$ cat src/rtl/calc_pkg.sv
// Shared definitions for the calculator display path: digit codes,
// scan geometry, controller state encoding and BCD helper functions.
package calc_pkg;

  // Digit code understood by the seven-segment decoder as a minus sign.
  localparam logic [3:0] DIG_MINUS = 4'd10;

  // Number of multiplexed display positions (ones, tens, hundreds, sign).
  localparam int NUM_DIGITS = 4;

  // One shift-add-3 iteration per magnitude bit.
  localparam logic [3:0] BCD_ITERS = 4'd8;

  // Anode pattern driven for a position that shows nothing.
  localparam logic [NUM_DIGITS-1:0] AN_BLANK = '1;

  // Conversion controller states.
  typedef enum logic [1:0] {
    IDLE    = 2'd0,
    CONVERT = 2'd1,
    COMMIT  = 2'd2
  } state_e;

  // Double-dabble correction: every BCD nibble that is 5 or more gets 3
  // added so that the following left shift carries correctly into the
  // next decade.
  function automatic logic [11:0] bcd_adjust(input logic [11:0] b);
    logic [11:0] r;
    r = b;
    for (int i = 0; i < 3; i++) begin
      if (b[i*4 +: 4] >= 4'd5) begin
        r[i*4 +: 4] = b[i*4 +: 4] + 4'd3;
      end
    end
    return r;
  endfunction

  // Active-low one-hot anode enable for a scan position.
  function automatic logic [NUM_DIGITS-1:0] anode_for(input logic [1:0] idx);
    logic [NUM_DIGITS-1:0] onehot;
    onehot = '0;
    onehot[idx] = 1'b1;
    return ~onehot;
  endfunction

endpackage

$ cat src/rtl/bin2bcd_seq.sv
// Sequential binary-to-BCD converter (shift-add-3), one bit per clock.
// start_i loads the magnitude and clears the BCD accumulator on the same
// edge; the following eight edges each perform one adjust-and-shift.
// done_o is high during the cycle whose closing edge performs the final
// iteration, so bcd_o holds the finished result from the next cycle on.
import calc_pkg::*;

module bin2bcd_seq (
  input  logic        clk,
  input  logic        rst_n,
  input  logic        start_i,
  input  logic [7:0]  mag_i,
  output logic        done_o,
  output logic [11:0] bcd_o
);

  // {bcd[11:0], remaining magnitude bits[7:0]} shifted as one word.
  logic [19:0] shift_q;
  logic [19:0] shift_d;
  logic [3:0]  cnt_q;
  logic [11:0] adj;

  // One double-dabble step on the current working word.
  always_comb begin
    adj     = bcd_adjust(shift_q[19:8]);
    shift_d = {adj, shift_q[7:0]} << 1;
  end

  // Load on start, then iterate while the iteration counter is nonzero.
  always_ff @(posedge clk or negedge rst_n) begin
    if (!rst_n) begin
      shift_q <= '0;
      cnt_q   <= '0;
    end else if (start_i) begin
      shift_q <= {12'd0, mag_i};
      cnt_q   <= BCD_ITERS;
    end else if (cnt_q != 4'd0) begin
      shift_q <= shift_d;
      cnt_q   <= cnt_q - 4'd1;
    end
  end

  assign done_o = (cnt_q == 4'd1);
  assign bcd_o  = shift_q[19:8];

endmodule

$ cat src/rtl/display_scanner.sv
// Front end of the seven-segment display: captures a signed result,
// converts it to sign plus three BCD digits, commits it atomically to the
// display registers, and time-multiplexes four positions onto one digit
// code with active-low anode enables. Leading zeros and a positive sign
// are blanked; blank positions drive all anodes off and code 0.
import calc_pkg::*;

module display_scanner #(
  parameter int REFRESH_DIV = 50000,
  parameter int WIDTH       = 8
) (
  input  logic             clk,
  input  logic             rst_n,
  input  logic [WIDTH-1:0] value_i,
  input  logic             load_i,
  output logic             busy_o,
  output logic [3:0]       digit_o,
  output logic [3:0]       an_o
);

  localparam int CNT_W = (REFRESH_DIV > 1) ? $clog2(REFRESH_DIV) : 1;
  localparam logic [CNT_W-1:0] CNT_LAST = CNT_W'(REFRESH_DIV - 1);

  // Controller state and the sign captured with the pending value.
  state_e state_q;
  logic   busy_q;
  logic   neg_q;

  // Currently displayed value.
  logic        disp_neg_q;
  logic [11:0] disp_bcd_q;
  logic        disp_neg_d;
  logic [11:0] disp_bcd_d;

  // Scan timing and registered outputs.
  logic [CNT_W-1:0] ref_cnt_q;
  logic [CNT_W-1:0] ref_cnt_d;
  logic [1:0]       idx_q;
  logic [1:0]       idx_d;
  logic [3:0]       an_q;
  logic [3:0]       an_d;
  logic [3:0]       digit_q;
  logic [3:0]       digit_d;

  // Converter interface.
  logic        start;
  logic [7:0]  mag;
  logic        conv_done;
  logic [11:0] conv_bcd;
  logic        commit;

  // A load is only accepted while idle; -128 maps to magnitude 128.
  always_comb begin
    start = (state_q == IDLE) && load_i;
    mag   = value_i[WIDTH-1] ? (~value_i + 8'd1) : value_i;
  end

  bin2bcd_seq u_bin2bcd (
    .clk     (clk),
    .rst_n   (rst_n),
    .start_i (start),
    .mag_i   (mag),
    .done_o  (conv_done),
    .bcd_o   (conv_bcd)
  );

  // Capture, wait for the converter, then commit sign and digits together.
  always_ff @(posedge clk or negedge rst_n) begin
    if (!rst_n) begin
      state_q    <= IDLE;
      busy_q     <= 1'b0;
      neg_q      <= 1'b0;
      disp_neg_q <= 1'b0;
      disp_bcd_q <= '0;
    end else begin
      case (state_q)
        IDLE: begin
          if (load_i) begin
            neg_q   <= value_i[WIDTH-1];
            state_q <= CONVERT;
            busy_q  <= 1'b1;
          end
        end
        CONVERT: begin
          if (conv_done) begin
            state_q <= COMMIT;
          end
        end
        COMMIT: begin
          disp_neg_q <= neg_q;
          disp_bcd_q <= conv_bcd;
          state_q    <= IDLE;
          busy_q     <= 1'b0;
        end
        default: begin
          state_q <= IDLE;
          busy_q  <= 1'b0;
        end
      endcase
    end
  end

  // Next scan position and the display contents it will show, so the
  // registered anode and digit always match the index and committed value.
  always_comb begin
    ref_cnt_d = ref_cnt_q + CNT_W'(1);
    idx_d     = idx_q;
    if (ref_cnt_q == CNT_LAST) begin
      ref_cnt_d = '0;
      idx_d     = idx_q + 2'd1;
    end
    commit     = (state_q == COMMIT);
    disp_neg_d = commit ? neg_q    : disp_neg_q;
    disp_bcd_d = commit ? conv_bcd : disp_bcd_q;
  end

  // Select the digit code and anode for the upcoming position, blanking
  // leading zeros and a positive sign.
  always_comb begin
    an_d    = AN_BLANK;
    digit_d = 4'd0;
    case (idx_d)
      2'd0: begin
        an_d    = anode_for(2'd0);
        digit_d = disp_bcd_d[3:0];
      end
      2'd1: begin
        if (disp_bcd_d[11:4] != 8'd0) begin
          an_d    = anode_for(2'd1);
          digit_d = disp_bcd_d[7:4];
        end
      end
      2'd2: begin
        if (disp_bcd_d[11:8] != 4'd0) begin
          an_d    = anode_for(2'd2);
          digit_d = disp_bcd_d[11:8];
        end
      end
      default: begin
        if (disp_neg_d) begin
          an_d    = anode_for(2'd3);
          digit_d = DIG_MINUS;
        end
      end
    endcase
  end

  // Free-running refresh counter, scan index and output registers.
  always_ff @(posedge clk or negedge rst_n) begin
    if (!rst_n) begin
      ref_cnt_q <= '0;
      idx_q     <= 2'd0;
      an_q      <= anode_for(2'd0);
      digit_q   <= 4'd0;
    end else begin
      ref_cnt_q <= ref_cnt_d;
      idx_q     <= idx_d;
      an_q      <= an_d;
      digit_q   <= digit_d;
    end
  end

  assign busy_o  = busy_q;
  assign an_o    = an_q;
  assign digit_o = digit_q;

endmodule

$ cat config.mk
export PLATFORM = ihp-sg13g2
export DESIGN_NAME = display_scanner
export DESIGN_NICKNAME = d
export VERILOG_FILES = /design/src/rtl/calc_pkg.sv /design/src/rtl/bin2bcd_seq.sv /design/src/rtl/display_scanner.sv
export SDC_FILE = /design/constraint.sdc
export NUM_CORES = 1
export LEC_CHECK = 0
export CAP_MARGIN = 10
export CORE_AREA = 18 18 113 126
export CTS_BUF_LIST = sg13g2_buf_8
export DETAILED_ROUTE_END_ITERATION = 8
export DIE_AREA = 0 0 131 144
export DONT_BUFFER_PORTS = 1
export MAX_ROUTING_LAYER = Metal4
export PLACE_DENSITY = 0.85
export SYNTH_ARGS = -nofsm -noshare
export SYNTH_HDL_FRONTEND = slang
export SYNTH_SLANG_ARGS = --single-unit
export TNS_END_PERCENT = 30
$ cat constraint.sdc
create_clock -name clk -period 1.7 [get_ports clk]
set_input_delay 0.085 -clock clk [delete_from_list [all_inputs] [get_ports clk]]
set_output_delay 0.085 -clock clk [all_outputs]
set_load 0.01 [all_outputs]
==> run_results.csv, run 1 <==
group,metric,value,unit
run_status,outcome,"complete, but fails checks",
run_status,violations,"max-fanout violations",
final_layout,drive_above_1_share,5.40,%
cts,ctsResizeCount,0,
sta,rsz0062_at_grt,"no",
yosys,syn-mean-instance-area,18.1,um^2
floorplanning,num_rows,28,
cts,cts_tree,"built",
drt,postRouteAntennaNets,0,
yosys,synth_comb_area_leader,"simple AND/OR/NAND/NOR gates",
drt,viasPerCell,6.25,
yosys,ys_seq_area_share,53.9,%
final_layout,antenna_cells,0,
global_route,first_global_vias,2468,
yosys,synth_mux_area_share,8.65,%
cts,htree_num_levels,4,
cts,cts_root_buf,"buf_8",
worst_setup_path,critPathMaxFanout,8,
drt,wirelength,9300,um
worst_setup_path,crit_chain,"nand4_1 > nor4_2 > and4_1 > buf_1 > mux2_1 > nor4_1",
yosys,synth_top_area_share,53.9,%
sta,fmax,682,MHz
place,portBuffers,0,
place,dp_hpwl,5840,um
power,ir_drop,0.00546,V
power,leakagePower,247,nW
cts,numCtsBuffers,17,
yosys,synth.distinct_cells,28,
sta,skew,0.00645,ns
floorplanning,core_region_area,10000,um^2
power,power_density,756,nW/um^2
sta,tightest_slew,0.386,ns
yosys,syn_area,6090,um^2
global_route,grt_pass1_wl,15200,um
final_layout,area_delta_synth_final,11.0,%
sta,hold_viol,0,
sta,final_min_period_over_clock_period,86.3,%
sta,fanout_violations,1,
worst_setup_path,cp.buffers_inverters,1,
cts,cts.clk_slew.worst_paths,0.03,ns
yosys,synth_xor_area_share,6.44,%
yosys,synth_top_area_cell,"dfrbpq_1",
drt,dr.pass1.iters,4,
sta,finalSetupViolations,0,
final_layout,final_nets,389,
worst_setup_path,crit_type,"reg -> reg",
worst_setup_path,worstSetupStartpointType,"register",
worst_setup_path,critPathArrivalTime,1.54,ns
sta,fin_crit,1.47,ns
worst_hold_path,hp-class,"in -> reg",
cts,worstSkewPairLatency,0.23,ns
worst_setup_path,r2r_start,"ref_cnt_q[0]$_DFF_PN0_",
floorplanning,tap_cells,0,
drt,wl_per_cell,23.9,um
yosys,synth_seq_cells,67,
place,gp_congestion,0.593,
yosys,ys_top_cells_by_area,"dfrbpq_1 54%, mux2_1 8.6%, nor2_1 5.6%, nand2_1 3.3%, xor2_1 3.3%",
floorplanning,start_util,60.8,%
cts,cts_sinks,67,
worst_setup_path,r2r_cells,6,
yosys,synthCells,337,
global_route,grt_max_degree,30,
cts,clock_path_buffers,2,
sta,relSlewSlack,84.6,%
worst_setup_path,endpoint_kind,"register",
yosys,synth-simple-area-share,20.5,%
worst_setup_path,cp_num_cells,6,
worst_setup_path,cp.required,1.77,ns
global_route,grt_usage,9.92,%
worst_setup_path,r2r-end,"digit_o[3]$_DFF_PN0_",
sta,setup_slack,0.233,ns
worst_setup_path,slowest_delay,0.23,ns
floorplanning,pin_count,20,
yosys,synth_compound_area_share,6.47,%
worst_setup_path,path_delay_family,"simple AND/OR/NAND/NOR gates",
floorplanning,fp.dieW,131,um
drt,remaining_drc_errors,0,
floorplanning,dieArea,18900,um^2
global_route,antenna_found_initial,0,
floorplanning,die_height,144,um
drt,drtIter0Drc,109,
sta,setup_tns,0,ns
yosys,yosysWarnings,1,
worst_setup_path,crit_slowest_cell,"dfrbpq_1",
yosys,synth_nets,348,
worst_setup_path,cp-endpoint,"digit_o[3]$_DFF_PN0_",
drt,via_count,2431,
worst_setup_path,crit_path_start,"ref_cnt_q[0]$_DFF_PN0_",
place,dpl_worst_slack,0.306,ns
sta,finalMaxSlewViolations,0,
global_route,grt.overflow.total,0,
worst_setup_path,reg2reg_setup_slack,0.23,ns
run,drv_cap,0,
## registers in the layout, summed over array words and instances, names as in the netlist, 2 cells and up
name,cells
disp_bcd_q,12
state_q,2
u_bin2bcd.shift_q,20
ref_cnt_q,16
idx_q,2
digit_o,4
u_bin2bcd.cnt_q,4
an_o,4
## Yosys cell counts
| cell type | n |
|---|---|
| nor2_1 | 47 |
| inv_1 | 16 |
| a221oi_1 | 4 |
| nor4_2 | 2 |
| nand2_1 | 28 |
| buf_1 | 11 |
| nand3_1 | 11 |
| a22oi_1 | 3 |
| a21o_1 | 1 |
| o21ai_1 | 16 |
| a21oi_1 | 16 |
| and2_1 | 4 |
| buf_2 | 1 |
| mux2_1 | 29 |
| and4_1 | 2 |
| nand4_1 | 8 |
| nor3_1 | 13 |
| or2_1 | 3 |
| xnor2_1 | 13 |
| nor2b_1 | 6 |
| dfrbpq_1 | 67 |
| and3_1 | 1 |
| xor2_1 | 14 |
| or4_1 | 1 |
| buf_16 | 1 |
| nand2b_1 | 9 |
| buf_8 | 1 |
| nor4_1 | 9 |
## metrics by stage
stage	power, mW	area, um^2	hold slack, ns	instances	utilization, %
after floorplan	3.64	6090	0.181	337	-
after global placement	3.83	6060	0.187	341	60.6
after detailed placement	3.87	6060	0.198	341	60.6
after CTS	5.13	6680	0.0122	380	66.8
after global routing	5.36	6760	0.00575	389	67.5
final	5.11	6760	0.0242	389	67.5
## layer usage
layer | up-vias | GRT usage, % | wire [um]
Metal1 | 1298 | - | -
Metal2 | 1103 | 19.7 | 5500
Metal3 | 30 | 10.0 | 3680
Metal4 | 0 | 0 | 126
Metal5 | - | - | 0
## power breakdown
group / internal [mW] / total [mW] / switching, mW
sequential: 2.73 / 2.96 / 0.232
clock: 0.749 / 1.20 / 0.453
combinational: 0.463 / 0.946 / 0.484
## cell families (layout without fill, tap and decap cells)
group | count (synthesis) | count (layout)
and+or+nand+nor | 144 | 144
buffers and inverters | 30 | 82
muxes | 29 | 29
DFF | 67 | 67
AOI/OAI and AO/OA | 40 | 40
xor gates and xnor gates | 27 | 27
## what timing repair did
action,4_1_cts,5_1_grt
hold buffers,9,1
endpoints found under the setup margin,0,0
setup buffers,0,0
hold endpoints to repair,33,1
## cell usage in the layout (no fill, tap or decap), drive strengths merged, types with 13 or more instances in the layout
master / n
xor2: 14
o21ai: 16
buf: 43
nor3: 13
xnor2: 13
nand2: 28
dfrbpq: 67
nor2: 47
mux2: 29
a21oi: 16
inv: 29
## worst min path at each step
stage / cells past startpoint / endpoint / slack, ns / start
detailed placement: 2 / u_bin2bcd.shift_q[7]$_DFFE_PN0P_ / 0.20 / value_i[7]
CTS: 2 / u_bin2bcd.shift_q[6]$_DFFE_PN0P_ / 0.01 / value_i[6]
floorplan: 0 / an_o[0]$_DFF_PN0_ / 0.18 / rst_n
global route: 2 / u_bin2bcd.shift_q[4]$_DFFE_PN0P_ / 0.006 / value_i[4]
finish: 2 / u_bin2bcd.shift_q[4]$_DFFE_PN0P_ / 0.02 / value_i[4]
global placement: 2 / u_bin2bcd.shift_q[0]$_DFFE_PN0P_ / 0.19 / value_i[0]
## layout make-up
cell class | count | area (um^2)
inverter | 16 | 87.1
sequential | 67 | 3280
multi-input combinational | 240 | 2560
fill | 459 | 3250
clock buffer | 17 | 401
timing repair buffer | 36 | 356
clock inverter | 13 | 70.8
Note: power is estimated with default switching activity, not from simulation.
==> inputs of run 2 (changes only) <==
- CORE_AREA: 18 18 113 126 -> 18 18 114 127
- DIE_AREA: 0 0 131 144 -> 0 0 132 145
- SYNTH_HIERARCHICAL: not set -> 1
==> run_results.csv, run 2 <==
group,metric,value,unit
run_status,outcome,"complete, but fails checks",
run_status,violations,"max-fanout violations",
worst_hold_path,whs_endpoint,"u_bin2bcd/shift_q[7]$_DFFE_PN0P_",
yosys,synth_top_area_cell,"dfrbpq_1",
place,gp_congestion,0.596,
sta,finalSetupViolations,0,
drt,wirelength,9370,um
sta,tightest_slew,0.325,ns
drt,wl_per_cell,24.9,um
run,drv_cap,0,
worst_setup_path,r2r-end,"digit_o[3]$_DFF_PN0_",
worst_setup_path,reg2reg_setup_slack,0.27,ns
final_layout,finish.utilization,66.8,%
sta,final_min_period_over_clock_period,83.9,%
yosys,ys_top_cells_by_area,"dfrbpq_1 53%, mux2_1 11%, xnor2_1 3.7%, nand2_1 3.5%, o21ai_1 3.2%",
global_route,grt_usage,9.92,%
cts,worstSkewPairLatency,0.22,ns
worst_setup_path,crit_slowest_cell,"or4_1",
worst_setup_path,r2r_cells,6,
worst_setup_path,endpoint_kind,"register",
worst_hold_path,hp-class,"in -> reg",
drt,route.metal4.wl,250,um
worst_setup_path,cp.buffers_inverters,1,
global_route,grt_max_degree,19,
worst_hold_path,min_from,"value_i[5]",
global_route,antenna_found_initial,0,
final_layout,final_nets,376,
yosys,yosysWarnings,4,
drt,wl_metal2,5350,um
sta,finalMaxSlewViolations,0,
worst_setup_path,slowest_delay,0.29,ns
drt,dr.pass1.iters,4,
cts,numCtsBuffers,17,
final_layout,drive_above_1_share,6.12,%
drt,postRouteAntennaNets,0,
power,ir_drop,0.00607,V
floorplanning,pin_count,20,
floorplanning,die_height,145,um
final_layout,final_common_cell,"dfrbpq_1",
sta,skew,0.00584,ns
yosys,synth_nets,348,
worst_setup_path,r2r_start,"ref_cnt_q[0]$_DFF_PN0_",
cts,htree_num_levels,4,
cts,cts_tree,"built",
sta,fmax,701,MHz
floorplanning,start_util,61.3,%
worst_setup_path,critPathArrivalTime,1.51,ns
final_layout,stdcell_area,6750,um^2
yosys,synthTopCellsByCount,"67 x dfrbpq_1, 37 x mux2_1, 30 x nand2_1",
cts,cts_root_buf,"buf_8",
yosys,synthCells,337,
drt,drtIter0Drc,141,
yosys,ys_seq_area_share,53.0,%
final_layout,largestRegisters,"u_bin2bcd/shift_q x20, ref_cnt_q x16, disp_bcd_q x12",
yosys,synth.most_common_cell,"dfrbpq_1",
global_route,grt.overflow.total,0,
final_layout,antenna_cells,0,
sta,setup_tns,0,ns
global_route,first_global_vias,2396,
sta,fanout_violations,1,
drt,remaining_drc_errors,0,
worst_setup_path,cp.required,1.78,ns
place,portBuffers,0,
place,dp_hpwl,5860,um
drt,viasPerCell,6.39,
place,dpl-instance-area,6080,um^2
floorplanning,tap_cells,0,
sta,setup_slack,0.273,ns
floorplanning,dieArea,19100,um^2
final_layout,area_delta_synth_final,8.96,%
yosys,synth_seq_cells,67,
final_layout,largest_reg_flops,20,
final_layout,n_fill_cell,462,
floorplanning,num_rows,28,
worst_setup_path,worstSetupStartpointType,"register",
worst_hold_path,min_path_cells,2,
cts,cts.clk_slew.worst_paths,0.03,ns
global_route,grt_pass1_wl,15300,um
worst_setup_path,critPathMaxFanout,8,
place,dp.cells,329,
final_layout,final_cell_mix,"67 x dfrbpq_1, 37 x mux2_1, 34 x inv_1",
cts,clock_path_buffers,2,
power,power_density,763,nW/um^2
yosys,syn_area,6200,um^2
sta,relSlewSlack,87.0,%
final_layout,stdcell_count,376,
worst_setup_path,crit_chain,"nand4_1 > or4_1 > nor2_2 > buf_1 > nor3_1 > nor4_2",
yosys,synth-main-ff-cell,"dfrbpq_1",
sta,fin_crit,1.43,ns
floorplanning,core_region_area,10100,um^2
power,leakagePower,254,nW
worst_setup_path,path_delay_family,"simple AND/OR/NAND/NOR gates",
sta,rsz0062_at_grt,"no",
yosys,synth_top_area_share,53.0,%
drt,via_count,2404,
floorplanning,fp.dieW,132,um
cts,cts_sinks,67,
yosys,synth.distinct_cells,28,
yosys,syn-mean-instance-area,18.4,um^2
drt,route.metal3.wl,3760,um
worst_setup_path,crit_type,"reg -> reg",
sta,hold_viol,0,
final_layout,regMostFlops,"u_bin2bcd/shift_q",
place,dpl_worst_slack,0.349,ns
-- run 2: changes by cell type after synthesis, sizes merged, moves of 5 or more --
cell	change
buf	+9
nand3	-5
o21ai	+6
mux2	+8
inv	+5
nand2b	-6
nor2b	+9
nor2	-23
-- run 2: power by group --
part	internal, mW	total, mW	switching [mW]
Clock	0.749	1.19	0.444
Combinational	0.523	1.02	0.497
Sequential	2.72	2.94	0.220
Total	3.99	5.16	1.16
-- run 2: how the worst max path moves through the flow --
| stage | startpoint | to | slack [ns] | cells after the start |
|---|---|---|---|---|
| final | ref_cnt_q[0]$_DFF_PN0_ | digit_o[3]$_DFF_PN0_ | 0.27 | 6 |
| after global routing | ref_cnt_q[0]$_DFF_PN0_ | digit_o[1]$_DFF_PN0_ | 0.13 | 6 |
| after CTS | ref_cnt_q[0]$_DFF_PN0_ | digit_o[3]$_DFF_PN0_ | 0.27 | 6 |
| after global placement | ref_cnt_q[0]$_DFF_PN0_ | digit_o[1]$_DFF_PN0_ | 0.40 | 6 |
| after detailed placement | ref_cnt_q[0]$_DFF_PN0_ | digit_o[3]$_DFF_PN0_ | 0.35 | 6 |
| after floorplan | ref_cnt_q[0]$_DFF_PN0_ | digit_o[1]$_DFF_PN0_ | 0.49 | 7 |
-- run 2: timing repair --
item	CTS	global route
hold endpoints to repair	16	0
resized for setup	0	0
setup buffers	0	0
hold buffers	9	0
-- run 2: cell families after synthesis --
| family | synth area share [%] |
|---|---|
| compound gates | 6.91 |
| xor+xnor | 6.09 |
| buf+inv | 5.59 |
| flops | 53.0 |
| mux | 10.8 |
| simple gates | 17.6 |
-- run 2: cell type report --
class                   count  area (um^2)  share of cell area (%)
flip-flops and latches     67         3280                    48.6
repair buffers             32          316                    4.67
inverters                  21          114                    1.69
multi-input cells         226         2570                    38.0
clock inverters            13         70.8                    1.05
clock buffers              17          401                    5.94
-- run 2: through the flow --
step                power (mW)  hold slack, ns
finish                    5.16          0.0264
global route              5.43          0.0126
CTS                       5.18          0.0153
detailed placement        3.93           0.191
global placement          3.88           0.189
floorplan                 3.77           0.182
-- run 2: per-layer routing --
layer   vias to the layer above  part of all wire [%]  global-route usage (%)
Metal1                     1267                     -                       -
Metal5                        -                     0                       -
Metal3                       49                    40                    10.1
Metal2                     1088                    57                    19.6
Metal4                        0                   2.7                       0
